Note: the PDK is modified. The flow below ran on IHP SG13G2 with a modified .lib file, in which the cells' delays, pin capacitances and power were randomly rescaled. The results are therefore not those of the original IHP SG13G2. The other PDK files (.lef, .gds, wire RC) are unchanged.

## src/rtl/lcd_spi_arbiter.sv

```systemverilog
// Round-robin arbiter sharing one spi_master between NREQ byte-stream requesters.
// Ownership is locked per packet; a stalled owner is released after TIMEOUT idle cycles.
module lcd_spi_arbiter #(
   parameter int NREQ    = 3,
   parameter int TIMEOUT = 255
) (
   input  logic              clock,
   input  logic              Reset,
   input  logic [NREQ-1:0]   req,
   input  logic [8*NREQ-1:0] req_data,
   input  logic [NREQ-1:0]   req_dc,
   input  logic [NREQ-1:0]   req_last,
   output logic [NREQ-1:0]   grant,
   output logic [NREQ-1:0]   req_ack,
   output logic [7:0]        spi_data,
   output logic              spi_command,
   output logic              spi_start,
   input  logic              spi_avail,
   input  logic              spi_busy,
   output logic              idle,
   output logic              err_abort
);
   localparam int PW = $clog2(NREQ);
   localparam int CW = $clog2(TIMEOUT + 1);

   typedef enum logic [1:0] {IDLE, XFER, HOLD} state_t;

   state_t                 state, state_nx;
   logic [PW-1:0]          owner, owner_nx, rr_ptr, rr_ptr_nx;
   logic [CW-1:0]          cnt, cnt_nx;
   logic                   start_nx;
   logic [NREQ-1:0]        own_oh;
   logic [NREQ-1:0][7:0]   data_arr;
   logic                   ack, abort, busy_own;
   logic [PW:0]            pick_idle, pick_next;

   // {found, index} of the first set bit at or after 'from', wrapping.
   function automatic logic [PW:0] rr_pick(input logic [NREQ-1:0] mask,
                                           input logic [PW-1:0]   from);
      logic [PW-1:0] idx;
      logic [PW:0]   pick;
      pick = '0;
      for (int i = NREQ-1; i >= 0; i--) begin
         idx = PW'((int'(from) + i) % NREQ);
         if (mask[idx]) pick = {1'b1, idx};
      end
      return pick;
   endfunction

   function automatic logic [PW-1:0] ptr_inc(input logic [PW-1:0] p);
      return (p == PW'(NREQ-1)) ? '0 : p + 1'b1;
   endfunction

   assign data_arr    = req_data;
   assign own_oh      = NREQ'(1) << owner;
   assign busy_own    = (state != IDLE);
   assign grant       = busy_own ? own_oh : '0;
   assign ack         = (state == XFER) && spi_avail;
   assign req_ack     = ack ? own_oh : '0;
   assign abort       = (state == HOLD) && (cnt == CW'(TIMEOUT));
   assign err_abort   = abort;
   assign spi_data    = busy_own ? data_arr[owner] : 8'h00;
   assign spi_command = busy_own && req_dc[owner];
   assign idle        = (state == IDLE) && !spi_busy;
   assign pick_idle   = rr_pick(req, rr_ptr);
   // Handover only considers the others, searching from the slot after the owner.
   assign pick_next   = rr_pick(req & ~own_oh, ptr_inc(owner));

   always_comb begin
      state_nx  = state;
      owner_nx  = owner;
      rr_ptr_nx = rr_ptr;
      cnt_nx    = cnt;
      start_nx  = 1'b0;
      case (state)
         IDLE: begin
            if (pick_idle[PW]) begin
               state_nx = XFER;
               owner_nx = pick_idle[PW-1:0];
               start_nx = 1'b1;
            end
         end
         XFER: begin
            start_nx = 1'b1;
            // An ack outranks a same-cycle req drop: the byte was taken.
            if (ack && req_last[owner]) begin
               rr_ptr_nx = ptr_inc(owner);
               if (pick_next[PW]) begin
                  owner_nx = pick_next[PW-1:0];
               end else begin
                  state_nx = IDLE;
                  start_nx = 1'b0;
               end
            end else if (!ack && !req[owner]) begin
               state_nx = HOLD;
               start_nx = 1'b0;
               cnt_nx   = '0;
            end
         end
         HOLD: begin
            if (abort) begin
               state_nx  = IDLE;
               rr_ptr_nx = ptr_inc(owner);
            end else if (req[owner]) begin
               state_nx = XFER;
               start_nx = 1'b1;
            end else begin
               cnt_nx = cnt + 1'b1;
            end
         end
         default: state_nx = IDLE;
      endcase
   end

   always_ff @(posedge clock or posedge Reset) begin
      if (Reset) begin
         state     <= IDLE;
         owner     <= '0;
         rr_ptr    <= '0;
         cnt       <= '0;
         spi_start <= 1'b0;
      end else begin
         state     <= state_nx;
         owner     <= owner_nx;
         rr_ptr    <= rr_ptr_nx;
         cnt       <= cnt_nx;
         spi_start <= start_nx;
      end
   end
endmodule

```

## config.mk

```make
export PLATFORM = ihp-sg13g2
export DESIGN_NAME = lcd_spi_arbiter
export DESIGN_NICKNAME = d
export VERILOG_FILES = /design/src/rtl/lcd_spi_arbiter.sv
export SDC_FILE = /design/constraint.sdc
export NUM_CORES = 1
export LEC_CHECK = 0
export ABC_AREA = 1
export BUFFER_PORTS_ARGS = -buffer_cell sg13g2_buf_2
export CAP_MARGIN = 20
export CORE_AREA = 20 20 86 89
export CTS_BUF_LIST = sg13g2_buf_2
export DETAILED_ROUTE_END_ITERATION = 12
export DIE_AREA = 0 0 106 109
export LIB_FILES = /design/modified/sg13g2_stdcell_typ_1p20V_25C.lib
export PLACE_DENSITY = 0.87
export SYNTH_ARGS = -nofsm -noshare
export SYNTH_HDL_FRONTEND = slang
export SYNTH_SLANG_ARGS = --single-unit
```

## constraint.sdc

```tcl
create_clock -name clock -period 0.9 [get_ports clock]
set_input_delay 0.045 -clock clock [delete_from_list [all_inputs] [get_ports clock]]
set_output_delay 0.045 -clock clock [all_outputs]
set_load 0.03 [all_outputs]
```

## ihp-sg13g2_excerpts/config.mk

```make
# From ihp-sg13g2/config.mk (excerpt)
# A value set with ?= is a default, which the design's own settings replace.
export DONT_USE_CELLS += \
sg13g2_lgcp_1 \
sg13g2_sighold \
sg13g2_slgcp_1 \
sg13g2_dfrbp_2
export MIN_ROUTING_LAYER    ?= Metal2
export MAX_ROUTING_LAYER    ?= Metal5
```

## ihp-sg13g2_excerpts/tech.lef

```lef
# From ihp-sg13g2/lef/sg13g2_tech.lef (excerpt)
LAYER Metal1
  TYPE ROUTING ;
  DIRECTION HORIZONTAL ;
  PITCH 0.42 ;
  WIDTH 0.16 ;
END Metal1
LAYER Metal2
  TYPE ROUTING ;
  DIRECTION VERTICAL ;
  PITCH 0.48 ;
  WIDTH 0.20 ;
END Metal2
LAYER Metal3
  TYPE ROUTING ;
  DIRECTION HORIZONTAL ;
  PITCH 0.42 ;
  WIDTH 0.20 ;
END Metal3
LAYER Metal4
  TYPE ROUTING ;
  DIRECTION VERTICAL ;
  PITCH 0.48 ;
  WIDTH 0.20 ;
END Metal4
LAYER Metal5
  TYPE ROUTING ;
  DIRECTION HORIZONTAL ;
  PITCH 0.42 ;
  WIDTH 0.20 ;
END Metal5
# From ihp-sg13g2/lef/sg13g2_stdcell.lef (excerpt)
SITE CoreSite
  CLASS CORE ;
  SIZE 0.48 BY 3.78 ;
END CoreSite
```

## ihp-sg13g2_excerpts/setRC.tcl

```tcl
# From ihp-sg13g2/setRC.tcl (excerpt)
# Resistance in kohm and capacitance in pF, per um of wire. Final timing uses extracted values instead.
set_layer_rc -layer Metal2 -resistance 2.53519E-03 -capacitance 1.69121E-04
set_layer_rc -layer Metal3 -resistance 1.54329E-03 -capacitance 1.82832E-04
set_layer_rc -layer Metal4 -resistance 6.31424E-04 -capacitance 1.66454E-04
set_layer_rc -layer Metal5 -resistance 6.84051E-04 -capacitance 8.57431E-05
set_wire_rc -signal -resistance 2.07259E-03 -capacitance 1.73072E-04
set_wire_rc -clock -resistance 2.48603E-03 -capacitance 1.44812E-04
```

## ihp-sg13g2_excerpts/modified/cells.lib

```liberty
/* modified .lib (not the original values) */
/* Excerpt of the modified library that the flow read. Cells: for some kinds of gate, the type with
   the most total area after synthesis of the first run. It also covers part of the worst setup path
   after synthesis of the first run. Delay tables are given for some arcs of that path, cut to the
   rows and columns near its slews and loads. The other tables are samples, cut to their first index
   points. Other cells, attributes and tables are omitted. */
/* /design/modified/sg13g2_stdcell_typ_1p20V_25C.lib (modified) */
library (sg13g2_stdcell_typ_1p20V_25C) {
  delay_model : table_lookup;
  capacitive_load_unit (1,pf);
  leakage_power_unit : "1pW";
  time_unit : "1ns";
  voltage_unit : "1V";
  nom_voltage : 1.2;
  power_lut_template (POWER_7x7ds1) {
    variable_1 : input_transition_time;
    variable_2 : total_output_net_capacitance;
  }
  lu_table_template (TIMING_DELAY_7x7ds1) {
    variable_1 : input_net_transition;
    variable_2 : total_output_net_capacitance;
  }
  power_lut_template (passive_POWER_7x1ds1) {
    variable_1 : input_transition_time;
  }
  cell (sg13g2_a22oi_1) {
    area : 10.8486;
    cell_leakage_power : 124.979;
    pin (Y) {
      direction : "output";
      function : "!((A1*A2)+(B1*B2))";
      max_capacitance : 0.3;
      timing () {
        related_pin : "A1";
        timing_sense : negative_unate;
        timing_type : combinational;
        cell_rise (TIMING_DELAY_7x7ds1) {
          index_1 ("0.0186, 0.0966, 0.174");
          index_2 ("0.001, 0.0234, 0.039");
          values ( \
            "0.0421787, 0.144729, 0.215078", \
            "0.0639818, 0.170708, 0.241348", \
            "0.0769474, 0.192332, 0.263603" \
          );
        }
      }
    }
    pin (A1) {
      direction : "input";
      capacitance : 0.00453127;
      rise_capacitance : 0.00449763;
      fall_capacitance : 0.00456491;
    }
    pin (A2) {
      direction : "input";
      capacitance : 0.00451971;
      rise_capacitance : 0.00459471;
      fall_capacitance : 0.00444472;
    }
    pin (B1) {
      direction : "input";
      capacitance : 0.00443529;
      rise_capacitance : 0.00463557;
      fall_capacitance : 0.00423502;
    }
    pin (B2) {
      direction : "input";
      capacitance : 0.00440247;
      rise_capacitance : 0.00449503;
      fall_capacitance : 0.00430992;
    }
  }
  cell (sg13g2_buf_8) {
    area : 23.5872;
    cell_leakage_power : 353.272;
    pin (X) {
      direction : "output";
      function : "A";
      max_capacitance : 2.4;
      timing () {
        related_pin : "A";
        timing_sense : positive_unate;
        timing_type : combinational;
        cell_rise (TIMING_DELAY_7x7ds1) {
          index_1 ("0.0186, 0.0966");
          index_2 ("0.001, 0.1872, 0.312");
          values ( \
            "0.0558704, 0.128711, 0.172578", \
            "0.0936785, 0.167695, 0.211413" \
          );
        }
      }
    }
    pin (A) {
      direction : "input";
      capacitance : 0.00839446;
      rise_capacitance : 0.00853467;
      fall_capacitance : 0.00825427;
    }
  }
  cell (sg13g2_dfrbpq_1) {
    area : 48.9888;
    cell_leakage_power : 510.516;
    pin (Q) {
      direction : "output";
      function : "IQ";
      max_capacitance : 0.3;
      timing () {
        related_pin : "CLK";
        timing_sense : non_unate;
        timing_type : rising_edge;
        cell_fall (TIMING_DELAY_7x7ds1) {
          index_1 ("0.0186, 0.0966, 0.174");
          index_2 ("0.0234, 0.039");
          values ( \
            "0.131744, 0.153551", \
            "0.155517, 0.17741", \
            "0.171427, 0.193296" \
          );
        }
      }
    }
    pin (CLK) {
      direction : "input";
      capacitance : 0.00354519;
      rise_capacitance : 0.00380077;
      fall_capacitance : 0.00324701;
      internal_power () {
        rise_power (passive_POWER_7x1ds1) {
          index_1 ("0.0186, 0.0966");
          values ( \
            "0.00729089, 0.00703593" \
          );
        }
      }
    }
    pin (D) {
      direction : "input";
      capacitance : 0.00181711;
      rise_capacitance : 0.0018042;
      fall_capacitance : 0.00183004;
    }
    pin (RESET_B) {
      direction : "input";
      capacitance : 0.00651092;
      rise_capacitance : 0.00652364;
      fall_capacitance : 0.00650033;
    }
    ff (IQ,IQN) {
      clear : "RESET_B'";
      clocked_on : "CLK";
      next_state : "D";
    }
  }
  cell (sg13g2_inv_1) {
    area : 5.4432;
    cell_leakage_power : 37.1719;
    pin (Y) {
      direction : "output";
      function : "!(A)";
      max_capacitance : 0.3;
      timing () {
        related_pin : "A";
        timing_sense : negative_unate;
        timing_type : combinational;
        cell_fall (TIMING_DELAY_7x7ds1) {
          index_1 ("0.0186, 0.0966, 0.174, 0.3294");
          index_2 ("0.001, 0.0234");
          values ( \
            "0.0151117, 0.0548326", \
            "0.03016, 0.089566", \
            "0.0383092, 0.11544", \
            "0.0486158, 0.154158" \
          );
        }
      }
    }
    pin (A) {
      direction : "input";
      capacitance : 0.00346961;
      rise_capacitance : 0.00353223;
      fall_capacitance : 0.00340701;
    }
  }
  cell (sg13g2_nand2_1) {
    area : 7.2576;
    cell_leakage_power : 66.6214;
    pin (Y) {
      direction : "output";
      function : "!(A*B)";
      max_capacitance : 0.3;
      timing () {
        related_pin : "A";
        timing_sense : negative_unate;
        timing_type : combinational;
        cell_rise (TIMING_DELAY_7x7ds1) {
          index_1 ("0.0186, 0.0966");
          index_2 ("0.001, 0.0234");
          values ( \
            "0.0115862, 0.0442988", \
            "0.0222899, 0.0660516" \
          );
        }
      }
      internal_power () {
        related_pin : "B";
        rise_power (POWER_7x7ds1) {
          index_1 ("0.0186, 0.0966");
          index_2 ("0.001, 0.0234");
          values ( \
            "0.00189897, 0.0020426", \
            "0.00175046, 0.00191008" \
          );
        }
      }
    }
    pin (A) {
      direction : "input";
      capacitance : 0.0034054;
      rise_capacitance : 0.00345462;
      fall_capacitance : 0.00335618;
    }
    pin (B) {
      direction : "input";
      capacitance : 0.00351418;
      rise_capacitance : 0.00365332;
      fall_capacitance : 0.00337504;
    }
  }
  cell (sg13g2_nor2_1) {
    area : 7.2576;
    cell_leakage_power : 67.168;
    pin (Y) {
      direction : "output";
      function : "!(A+B)";
      max_capacitance : 0.3;
      internal_power () {
        related_pin : "B";
        rise_power (POWER_7x7ds1) {
          index_1 ("0.0186, 0.0966, 0.174");
          index_2 ("0.001, 0.0234, 0.039");
          values ( \
            "0.00169615, 0.0020134, 0.00201531", \
            "0.00163281, 0.00182107, 0.00184804", \
            "0.00174982, 0.00180427, 0.00181873" \
          );
        }
      }
    }
    pin (A) {
      direction : "input";
      capacitance : 0.00319271;
      rise_capacitance : 0.00316279;
      fall_capacitance : 0.00322264;
    }
    pin (B) {
      direction : "input";
      capacitance : 0.00306501;
      rise_capacitance : 0.00314241;
      fall_capacitance : 0.00298761;
    }
  }
  cell (sg13g2_nor2_2) {
    area : 10.8864;
    pin (Y) {
      direction : "output";
      function : "!(A+B)";
      max_capacitance : 0.3;
      timing () {
        related_pin : "B";
        timing_sense : negative_unate;
        timing_type : combinational;
        cell_rise (TIMING_DELAY_7x7ds1) {
          index_1 ("0.0186, 0.0966");
          index_2 ("0.0234, 0.039, 0.0648");
          values ( \
            "0.0546245, 0.0797363, 0.120869", \
            "0.0732831, 0.0989588, 0.140379" \
          );
        }
      }
    }
    pin (A) {
      direction : "input";
      capacitance : 0.00609349;
      rise_capacitance : 0.00604548;
      fall_capacitance : 0.00614149;
    }
    pin (B) {
      direction : "input";
      capacitance : 0.00588454;
      rise_capacitance : 0.00603868;
      fall_capacitance : 0.00573039;
    }
  }
  cell (sg13g2_o21ai_1) {
    area : 9.072;
    cell_leakage_power : 70.9184;
    pin (Y) {
      direction : "output";
      function : "!((A1+A2)*B1)";
      max_capacitance : 0.3;
      timing () {
        related_pin : "A2";
        timing_sense : negative_unate;
        timing_type : combinational;
        cell_rise (TIMING_DELAY_7x7ds1) {
          index_1 ("0.0186, 0.0966, 0.174");
          index_2 ("0.0234, 0.039");
          values ( \
            "0.129818, 0.194242", \
            "0.151195, 0.21583", \
            "0.172077, 0.236974" \
          );
        }
      }
    }
    pin (A1) {
      direction : "input";
      capacitance : 0.00472017;
      rise_capacitance : 0.00484985;
      fall_capacitance : 0.00459049;
    }
    pin (A2) {
      direction : "input";
      capacitance : 0.00467684;
      rise_capacitance : 0.00493856;
      fall_capacitance : 0.00441512;
    }
    pin (B1) {
      direction : "input";
      capacitance : 0.00449348;
      rise_capacitance : 0.00461947;
      fall_capacitance : 0.0043675;
    }
  }
}
```

(results with the modified .lib)
# == The excerpt's cells in the synthesized netlist of the first run ==
# synth_cells_by_type
lib_cell,n,area_um2
dfrbpq_1,15,734.8
nand2_1,59,428.2
nor2_1,21,152.4
inv_1,27,147.0
a22oi_1,10,108.5
o21ai_1,10,90.7
nor2_2,8,87.1
buf_8,2,47.2
types not in the excerpt (13),48,482.6
all cells,200,2278.5

# == Slew, load and delay along the worst setup path after synthesis of the first run ==
# Ideal clock, no wire load.
# synth_launch
path_type,reg-to-output
launch_clock_arrival_ns,0.0000
# synth_arcs
lib_cell,arc,edge_in_out,in_slew_ns,fanout,load_cap_pF,arc_delay_ns
dfrbpq_1,CLK->Q,rise->fall,0.0000,6,0.0266,0.1305
nor2_2,B->Y,fall->rise,0.0555,7,0.0278,0.0706
inv_1,A->Y,rise->fall,0.0734,3,0.0096,0.0462
nor2_1,B->Y,fall->rise,0.0344,5,0.0470,0.1712
inv_1,A->Y,rise->fall,0.2184,4,0.0177,0.1046
o21ai_1,A2->Y,fall->rise,0.0753,1,0.0300,0.1727
# synth_capture
arrival_ns,0.6958
t_required_ns,0.8550
setup_slack_ns,0.1592

(results with the modified .lib)
==> flow_results.org, run 1 <==
** Die
- Placeable core region :: 0.00423 mm²
- 55 I/O pins were placed.
- From bottom edge to top edge, the die measures 109 µm.
- The die covers 0.0116 mm².
- The initial utilization of the core area, before any placement, comes to 0.539.
- The initialized floorplan defines 17 standard-cell rows.
- Tap cells :: 0
- Horizontal die dimension :: 106 µm

** Detailed routing
- Using the TritonRoute via totals, the vias-per-cell ratio works out to 5.27.
- The first TritonRoute pass finished after 4 iterations.
- After the first detailed-routing iteration, the DRC count stood at 59.
- Total Routed Length :: 5.40 mm
- Average routed wire per standard cell :: 19.7 µm
- Post-route antenna net violation count :: 0
- Post-route DRC :: 0
- Total number of vias :: 1445

** Critical path
- Crit Path Class :: reg2out
- Across all register-to-register paths, the minimum setup slack is 80 ps.
- Worst path slowest cell :: sg13g2_dfrbpq_1
- Nature of the critical path startpoint :: flip-flop
- CP Data Arrival Time :: 790 ps
- The largest single stage delay on the critical path is 150 ps.
- Crit path required time :: 850 ps
- Cell repeated most along the worst path :: sg13g2_nor2_2
- Crit-path cells :: inv_1 -> nor2_2 -> inv_2 -> nor2_2 -> a22oi_1 -> o21ai_1 -> buf_8
- Peak fanout along the critical path :: 8
- Category of the worst setup path capture point :: output port

** STA
- Final setup violating endpoints :: 0
- Setup repair after global routing missed its margin :: true
- Achievable frequency :: 1190 MHz
- Post-route clock skew :: 12.8 ps
- Transition at the pin with the smallest max-transition slack :: 193 ps
- Number of hold violations in the final report :: 0
- Slew headroom :: 0.923
- After layout, the minimum clock period comes to 838 ps.
- The max-fanout violation count came to 0.
- Of the available clock period, the critical path in the final layout requires 0.931.
- The final number of max-transition violations is 0.

** Synthesis
- For this run, the number of Yosys warnings is 1.
- Number of flip-flops and latches in the synthesized netlist :: 15
- After synthesis, the share of cell area in mux cells is 0.
- Counting distinct cell types in the post-synthesis netlist gives 21.
- After synthesis, the largest family of logic cells by area is simple AND/OR/NAND/NOR gates.
- Area fraction in and, or, nand and nor cells after synthesis :: 0.479
- Share of synthesized area occupied by flip-flops and latches :: 0.323
- In the synthesized netlist, the number of instances is 200.
- Synth Area per Inst :: 11.4 µm²
- Synth Cell Area :: 0.00228 mm²
- Synthesized netlist net count :: 237
- The compound-gate portion of the synthesized area is 0.101.
- Of the total synthesized cell area, the portion taken by XOR and XNOR cells is 0.

** Final layout
- Number of nets at the end of the flow :: 312
- The repair_antennas step left the layout with diodes totalling 0.
- Counting the fill cells in the layout gives 225.
- In the final layout, the share of cells above drive strength 1 is 0.325.
- Post-synthesis to final-layout area growth :: 29.5%
- Final std cell area, no fill :: 0.00295 mm²

** Power and ir drop
- Internal Dissipation :: 1.45 mW
- Combinational group share of total power :: 0.652
- Pwr per Cell Area :: 1060 mW/mm²
- Sequential Power Share :: 0.271
- Switching part of the total power :: 0.537
- Across the VDD grid, the largest voltage drop is 9.09 mV.
- Summed over all nets, the switching power comes to 1.68 mW.
- Clock network fraction of total power :: 0.078
- Overall power consumption after layout is estimated at 3.13 mW.
- Leakage power total :: 73.5 nW

** Clocking
- At the later pin of the worst-skew pair, clock insertion delay measures 190 ps.
- TritonCTS built the clock tree.
- After clock tree synthesis, the clock-pin slew on the worst setup and hold paths is 60 ps.
- Maximum number of buffers from clock root to sink :: 2
- Total number of H-tree levels :: 2
- CTS Buf Count :: 5
- Clock tree sinks :: 15
- The tree is rooted in a sg13g2_buf_2.

** Global route
- Total congestion overflow after global routing :: 0
- Global-route wire length before repair :: 8.28 mm
- Across every metal layer, demand over resource in global routing totals 0.0647.
- Maximum number of pins on one net before global-route repair :: 9
- Via count of the first global-routing pass :: 1320
- The initial antenna violation count is 0.

** Worst hold path
- Class of the worst hold path :: in2reg

** Placement
- Placed cell area :: 0.00275 mm²
- Summed over all nets, the half-perimeter wirelength after detailed placement is 4.26 mm.
- The congestion estimate from routability-driven global placement came to 0.478.
- During placement, the flow inserted port buffers numbering 54.

** Outcome
- Result of the run :: complete, no violations

** Flow run
- Across the run, the number of max-cap violations was 0.
cells in the mapped netlist (all sizes together):
library cell,number,area [µm²]
nand2,64,483
a22oi,10,108
nand3,14,127
dfrbpq,15,735
buf,3,61.7
nand2b,3,32.7
nor2b,10,109
nand4,3,32.7
nand3b,1,12.7
a21o,1,12.7
o21ai,10,90.7
nor2,29,240
a21oi,2,18.1
nor3,6,54.4
inv,29,161
repair_timing:
| action | CTS | global route |
|---|---|---|
| hold buffers | 0 | 0 |
| endpoints found under the setup margin | 5 | 9 |
| gates resized for setup | 4 | 7 |
| hold endpoints to repair | 0 | 0 |
| setup buffers | 1 | 13 |
| pin swaps | 0 | 6 |
final cells by class:
| type | count | area [µm²] | area share |
|---|---|---|---|
| multi-input cells | 153 | 1330 | 0.450 |
| flip-flops and latches | 15 | 737 | 0.250 |
| clock buffers | 5 | 45.4 | 0.0154 |
| repair buffers | 71 | 666 | 0.226 |
| inverters | 29 | 169 | 0.0572 |
| clock inverters | 1 | 5.44 | 0.00185 |
cell families after synthesis:
family,count (synthesis)
flops,15
simple gates,130
compound gates,23
buf+inv,32
stage by stage:
stage / std cells / utilization / worst slack, ps / hold WS [ps] / TNS, ps
after floorplan: 200 / - / 159 / 132 / 0
final: 274 / 0.698 / 62.2 / 64.3 / 0
after global routing: 274 / 0.698 / -27.4 / 49.0 / -39.3
after detailed placement: 254 / 0.650 / 165 / 173 / 0
after CTS: 261 / 0.669 / 23.1 / 55.7 / 0
after global placement: 254 / 0.650 / 181 / 173 / 0
layer usage:
| metal | track usage | up-vias | wire length [µm] |
|---|---|---|---|
| Metal2 | 0.179 | 622 | 3160 |
| Metal5 | 0 | - | 0 |
| Metal4 | 0 | 0 | 195 |
| Metal1 | - | 793 | - |
| Metal3 | 0.0899 | 30 | 2040 |
critical path, delay by kind of cell, from the launching register on:
kind	cells	cell delay (ps)
buffers and inverters	3	190
AND/OR/NAND/NOR	2	150
AO/OA/AOI/OAI	2	120
flip-flops	1	150
placed cells by master, fill, tap and decap left out:
cell type | netlist | layout
sg13g2_a21o_1 | 1 | 1
sg13g2_a21oi_1 | 2 | 2
sg13g2_a22oi_1 | 10 | 10
sg13g2_buf_1 | 0 | 15
sg13g2_buf_2 | 0 | 57
sg13g2_buf_4 | 1 | 1
sg13g2_buf_8 | 2 | 3
sg13g2_dfrbpq_1 | 15 | 14
sg13g2_dfrbpq_2 | 0 | 1
sg13g2_inv_1 | 27 | 24
sg13g2_inv_2 | 2 | 6
sg13g2_nand2_1 | 59 | 59
sg13g2_nand2_2 | 5 | 5
sg13g2_nand2b_1 | 2 | 2
sg13g2_nand2b_2 | 1 | 1
sg13g2_nand3_1 | 14 | 14
sg13g2_nand3b_1 | 1 | 1
sg13g2_nand4_1 | 3 | 3
sg13g2_nor2_1 | 21 | 19
sg13g2_nor2_2 | 8 | 10
sg13g2_nor2b_1 | 5 | 5
sg13g2_nor2b_2 | 5 | 5
sg13g2_nor3_1 | 6 | 6
sg13g2_o21ai_1 | 10 | 10
worst paths after layout:
path | from | end | depth (start not counted)
worst max-delay path | owner[0] | spi_data[3] | 7
max in group asynchronous | Reset | cnt[5] | 3
min in group asynchronous | Reset | rr_ptr[1] | 2
worst min register to register | cnt[2] | cnt[2] | 2
worst min-delay path | req_last[1] | state[1] | 6
worst max register to register | cnt[0] | cnt[3] | 13
flip-flops by register name, summed over array words and instances, names as in the netlist:
name,count
state,2
rr_ptr,2
spi_start,1
cnt,8
owner,2
power groups by stage:
stage	Combinational, mW	Sequential (mW)	Clock [mW]
global placement	1.80	0.851	0
global route	2.25	0.853	0.283
detailed placement	1.81	0.855	0
floorplan	1.40	0.860	0
CTS	1.86	0.849	0.255
finish	2.04	0.846	0.243
Power figures use the tool's default switching activity.
==> run 2: changes to the inputs <==
CELL_PAD_IN_SITES_DETAIL_PLACEMENT = 0   (was not set)
CELL_PAD_IN_SITES_GLOBAL_PLACEMENT = 1   (was not set)
CORE_AREA = 20 20 97 100   (was 20 20 86 89)
DIE_AREA = 0 0 117 120   (was 0 0 106 109)
PLACE_DENSITY = 0.89   (was 0.87)
(results with the modified .lib)
==> run 2 against run 1 <==
Compared with the run above:
- non-clock buffer count down 2
- sequential power up 1%
- final area down 0.86%
- sequential share of layout area up 0.28 points
- clock skew down 8.0 ps
- core utilization down 19 points
- setup slack better by 1.5 ps
- wire length down 1.0%
- critical path type unchanged
- critical path depth down 2
- register-to-register slack better by 30 ps
==> flow_results.org, run 2 (same netlist as run 1, synthesis figures left out) <==
** Outcome
- Result of the run :: complete, no violations

** Flow run
- The tool flagged a number of max-cap violations equal to 0.

** Die
- For this configuration, the core starts out at a cell density of 0.392.
- Placeable core region :: 0.00581 mm²
- Horizontal die dimension :: 117 µm
- The die covers 0.0140 mm².
- Tap cells :: 0
- After floorplanning, the core was divided into 20 placement rows.
- The die is 120 µm tall.
- # IOs :: 55

** Detailed routing
- First drt pass iteration count :: 4
- Total Routed Length :: 5.34 mm
- Summing over every cut layer, the via total after detailed routing is 1394.
- Post-route DRC :: 0
- In this run, the number of DRC markers left after iteration 0 of detailed routing was 28.
- The detail route stage leaves a number of antenna-violating nets equal to 0.
- Average routed wire per standard cell :: 19.6 µm
- After detailed routing, the number of vias per cell comes to 5.13.

** Final layout
- The multi-input combinational cells in the finished layout cover a total of 0.00132 mm².
- At the end of the flow the core is filled with cells to 0.504.
- Excluding fillers, the count of instances in the completed layout stands at 272.
- Number of nets at the end of the flow :: 310
- Commonest cells after routing, fill and taps aside :: sg13g2_nand2_1, sg13g2_buf_2, sg13g2_inv_1
- Of the cells placed in the final design, the portion with a size suffix greater than 1 is 0.320.
- Number of flip-flops under the largest register name :: 8
- From synthesis to final layout, the design area changed by 28.3%.
- Leaving out fill and tap cells, the most frequent cell in the layout is sg13g2_nand2_1.
- Counting flops per register, the top entry is cnt.
- Counting the fill cells in the layout gives 373.
- Total inserted antenna cells :: 0
- FF+latch area :: 738 µm²

** STA
- PnR worst setup slack :: 63.8 ps
- Fraction of the cycle the final worst path needs :: 0.929
- The max-fanout violation count came to 0.
- Achievable frequency :: 1200 MHz
- Headroom to the max-slew limit came out at 0.928.
- Transition at the pin with the smallest max-transition slack :: 182 ps
- The final number of max-transition violations is 0.
- Post-route clock skew :: 4.81 ps
- Setup violations remaining at the end of the flow were counted as 0.
- Final-layout setup total negative slack :: 0 ps
- WHS :: 71.7 ps
- The number of endpoints with negative hold slack in the final report is 0.
- Crit path time final :: 836 ps

** Critical path
- In this design, the stage delay of the slowest critical-path cell is 150 ps.
- Crit path required time :: 850 ps
- By startpoint and endpoint, the worst setup path is classified as reg2out.
- Category of the worst setup path capture point :: output port
- In this run the worst path has a maximum fanout of 8.
- Worst path slowest cell :: sg13g2_nor2_1
- Crit-path cells :: nor2_1 -> nor2_2 -> a22oi_1 -> o21ai_1 -> buf_2
- CP Data Arrival Time :: 790 ps
- The worst setup path is launched from a flip-flop.

** Global route
- Via count of the first global-routing pass :: 1380
- The first global-routing pass estimated 8.05 mm of wire.
- In the global route stage, Metal3 resource usage came out at 0.0986.
- Entering global routing, the biggest net connects 9 pins.
- Metal2 demand-to-capacity share in global routing :: 0.107
- Aggregate global-route resource usage :: 0.0513
- Layer with the highest usage after global routing :: Metal2
- The initial antenna violation count is 0.
- Total congestion overflow after global routing :: 0
- In the global route stage, Metal4 resource usage came out at 0.

** Worst hold path
- The path class of the tightest hold or removal check is in2reg.

** Clocking
- The H-tree was split into 2 levels.
- CTS Buf Count :: 5
- TritonCTS built the clock tree.
- Hold buffer count at cts :: 0
- Skew-Pair Late Insertion Delay :: 190 ps
- Root buffer cell :: sg13g2_buf_2
- No sink is reached through more buffers than the 2 on the longest clock path.
- Clock tree sinks :: 15
- Clk pin slew, worst setup/hold paths :: 50 ps

** Power and ir drop
- Pwr per Cell Area :: 1060 mW/mm²
- IR drop worst, VDD :: 10.5 mV
- Leakage power total :: 150 nW

** Placement
- Gpl congestion :: 0.582
- OpenSTA, run right after detailed placement, puts the worst setup slack at 170 ps.
- Placed wire-length estimate :: 4.43 mm
- Counting tap cells, the placed design contains a total of 255 instances.
- Buffers placed on the I/O ports in this run total 54.
## run 2: changes by cell type in the layout (fill, tap and decap cells not counted), sizes merged
cell,change
buf,-2
## run 2: repair_timing
item / CTS / global route
resized for setup: 4 / 7
pin swaps: 1 / 5
setup buffers: 0 / 11
endpoints found under the setup margin: 7 / 8
cloned: 0 / 0
endpoints found under the hold margin: 0 / 0
## run 2: where the power goes
part | internal [mW] | total (mW) | switching [mW]
Clock | 0.0749 | 0.243 | 0.168
Combinational | 0.621 | 1.99 | 1.37
Sequential | 0.749 | 0.857 | 0.108
## run 2: worst paths after layout
check                              end      from  slack, ps  depth (start not counted)
setup / recovery           spi_data[6]  state[0]         60                          5
hold / removal                state[0]    req[1]         70                          5
setup reg to reg                cnt[0]    cnt[1]        110                         13
hold reg to reg                 cnt[4]    cnt[4]        180                          2
max in group asynchronous     state[0]     Reset        610                          3
min in group asynchronous       cnt[7]     Reset         80                          2
## run 2: layer usage
metal,wire (µm),up-vias
Metal1,-,793
Metal2,2430,595
Metal3,2900,6
Metal4,7,0
Metal5,0,-
## run 2: final cells by class
cell class              instances  share of cell area
flip-flops and latches         15               0.252
clock buffers                   5              0.0155
multi-input cells             153               0.453
clock inverters                 1             0.00186
inverters                      29              0.0571
repair buffers                 69               0.220
## run 2: per-stage QoR
step	instance area [µm²]	total power [mW]
2_1_floorplan	2280	2.26
3_3_place_gp	2740	2.69
3_5_place_dp	2740	2.69
4_1_cts	2800	2.96
5_1_grt	2920	3.32
6_report	2920	3.09
## run 2: worst max-delay path: cells and delay by family, from the launching register on
kind | cells | cell delay [ps]
and+or+nand+nor | 2 | 240
DFF | 1 | 140
AOI/OAI and AO/OA | 2 | 110
buffers and inverters | 1 | 110
==> run 3: changes to the inputs <==
MAX_ROUTING_LAYER = Metal4   (was not set)
(results with the modified .lib)
==> run 3 against run 2 <==
Compared with the run above:
- sequential share of layout area barely moved
- sequential cell count did not move
- critical endpoint is now spi_data[5]
- largest cell class unchanged
- die area did not move
- highest routed layer unchanged
- final area fell by 0.12%
- sequential power barely moved
==> flow_results.org, run 3 (same netlist as run 1, synthesis figures left out) <==
** Global route
- The number of global-route vias before repair came to 1388.
- Summed over all layers, the global routing overflow is 0.
- The first global-routing pass estimated 8.06 mm of wire.
- For this run, the total global-route usage over all layers was measured as 0.0723.
- Maximum number of pins on one net before global-route repair :: 9
- Antenna violations before repair :: 0

** Final layout
- The register with the most flip-flops in the layout has 8 of them.
- Register with the most flip-flops :: cnt
- Ratio of cells with drive above 1 in the final layout :: 0.320
- The number of antenna diodes in the final layout is 0.
- Post-synthesis to final-layout area growth :: 28.2%
- Final standard cell utilization of the core :: 0.503
- The multi-input combinational cells in the finished layout cover a total of 0.00132 mm².
- The sequential cells in the finished layout cover a total of 738 µm².
- Number of nets at the end of the flow :: 310
- The filler cells instantiated in the layout total 375.
- The library cell used most frequently in the layout, excluding fill and tap cells, is sg13g2_nand2_1.
- Commonest cells after routing, fill and taps aside :: sg13g2_nand2_1, sg13g2_buf_2, sg13g2_inv_1

** Die
- The core region is 0.00581 mm².
- The die covers 0.0140 mm².
- Die extent in y :: 120 µm
- For this configuration, the core starts out at a cell density of 0.392.
- # IOs :: 55
- Number of placement rows :: 20
- Horizontal die dimension :: 117 µm
- Tap cells :: 0

** Placement
- Number of port buffers :: 54
- Before CTS, the worst setup slack after placement is 170 ps.
- Placed wire-length estimate :: 4.43 mm
- Gpl congestion :: 0.728

** STA
- At the pin with the least slew margin, the transition time is 182 ps.
- The clock period could shrink to 863 ps.
- The number of endpoints with negative hold slack in the final report is 0.
- Between clock sinks in the finished design, the worst skew comes to 4.81 ps.
- Dividing the final minimum period by the clock period gives 0.959.
- Final setup violating endpoints :: 0
- Slew headroom :: 0.927
- The max-fanout violation count came to 0.
- After layout, the worst setup slack is 36.8 ps.
- The final number of max-transition violations was 0.
- In the final timing run, aggregate negative setup slack is 0 ps.
- Achievable frequency :: 1160 MHz

** Detailed routing
- The count of nets left with antenna violations once routing finished came out at 0.
- In this run, the number of DRC markers left after iteration 0 of detailed routing was 36.
- Average routed wire per standard cell :: 20.0 µm
- Total Routed Length :: 5.45 mm
- The final route contains 1405 vias.
- Via density per instance :: 5.17
- After detailed routing, the number of remaining DRC violations is 0.
- First drt pass iteration count :: 4

** Clocking
- Clock-pin slew was measured on the worst setup and hold paths at 50 ps.
- Total number of H-tree levels :: 2
- Clock tree from TritonCTS :: built
- No sink is reached through more buffers than the 2 on the longest clock path.
- Hold repair after CTS inserted 0 buffers.
- CTS Buf Count :: 5
- The later pin in the worst-skew pair is clocked with a latency of 200 ps.
- Root buffer cell :: sg13g2_buf_2
- Clock tree sinks :: 15

** Power and ir drop
- In this run the power density over the cells is 1050 mW/mm².
- The analysis attributes to cell leakage a power of 150 nW.
- IR drop worst, VDD :: 10.5 mV

** Worst hold path
- Class of the worst hold path :: in2reg

** Critical path
- Category of the worst setup path capture point :: output port
- The worst setup path is launched from a flip-flop.
- Peak fanout along the critical path :: 8
- STA puts the critical path data required time at 850 ps.
- Crit Path Class :: reg2out
- CP Data Arrival Time :: 820 ps

** Flow run
- Max-capacitance violation count :: 0

** Outcome
- Result of the run :: complete, no violations
## run 3: cell types whose count changed in the layout (fill, tap and decap cells not counted)
cell          change
sg13g2_buf_2      -1
sg13g2_buf_4      +2
sg13g2_buf_8      -1
## run 3: per-layer routing
metal	up-vias	wire, µm	GRT usage
Metal4	0	15	0
Metal1	793	-	-
Metal5	-	0	-
Metal2	605	2520	0.109
Metal3	7	2920	0.0981
## run 3: through the flow
stage          instances  hold WS (ps)  total power, mW  area, µm²
6_report             272          70.2             3.08       2920
5_1_grt              272          72.9             3.31       2920
4_1_cts              261          66.0             2.96       2800
3_5_place_dp         255           173             2.69       2740
3_3_place_gp         255           171             2.69       2740
2_1_floorplan        200           132             2.26       2280
## run 3: layout make-up
class                   count  share of cell area
clock inverters             1             0.00186
flip-flops and latches     15               0.253
multi-input cells         153               0.453
inverters                  29              0.0571
repair buffers             69               0.219
clock buffers               5              0.0155
## run 3: worst paths after layout
path | depth (start not counted) | from | slack, ps | end
max | 5 | state[0] | 40 | spi_data[5]
min | 5 | req[1] | 70 | state[0]
max reg2reg | 13 | cnt[0] | 110 | cnt[0]
min reg2reg | 2 | cnt[4] | 180 | cnt[4]
max in group asynchronous | 3 | Reset | 610 | state[1]
min in group asynchronous | 2 | Reset | 80 | cnt[7]
## run 3: where the power goes
part | switching [mW] | total [mW] | internal, mW
logic | 1.37 | 1.98 | 0.605
clock network | 0.168 | 0.243 | 0.0749
registers | 0.108 | 0.857 | 0.749
## run 3: timing repair
action / 4_1_cts / 5_1_grt
gates resized for setup: 4 / 8
setup endpoints to repair: 7 / 8
pin swaps: 1 / 5
setup buffers: 0 / 11
## run 3: worst max-delay path: stages, from the launching register on
cell             delay (ps)
sg13g2_dfrbpq_1         140
sg13g2_nor2_1           150
sg13g2_nor2_2            90
sg13g2_a22oi_1           90
sg13g2_o21ai_1           50
sg13g2_buf_2            110
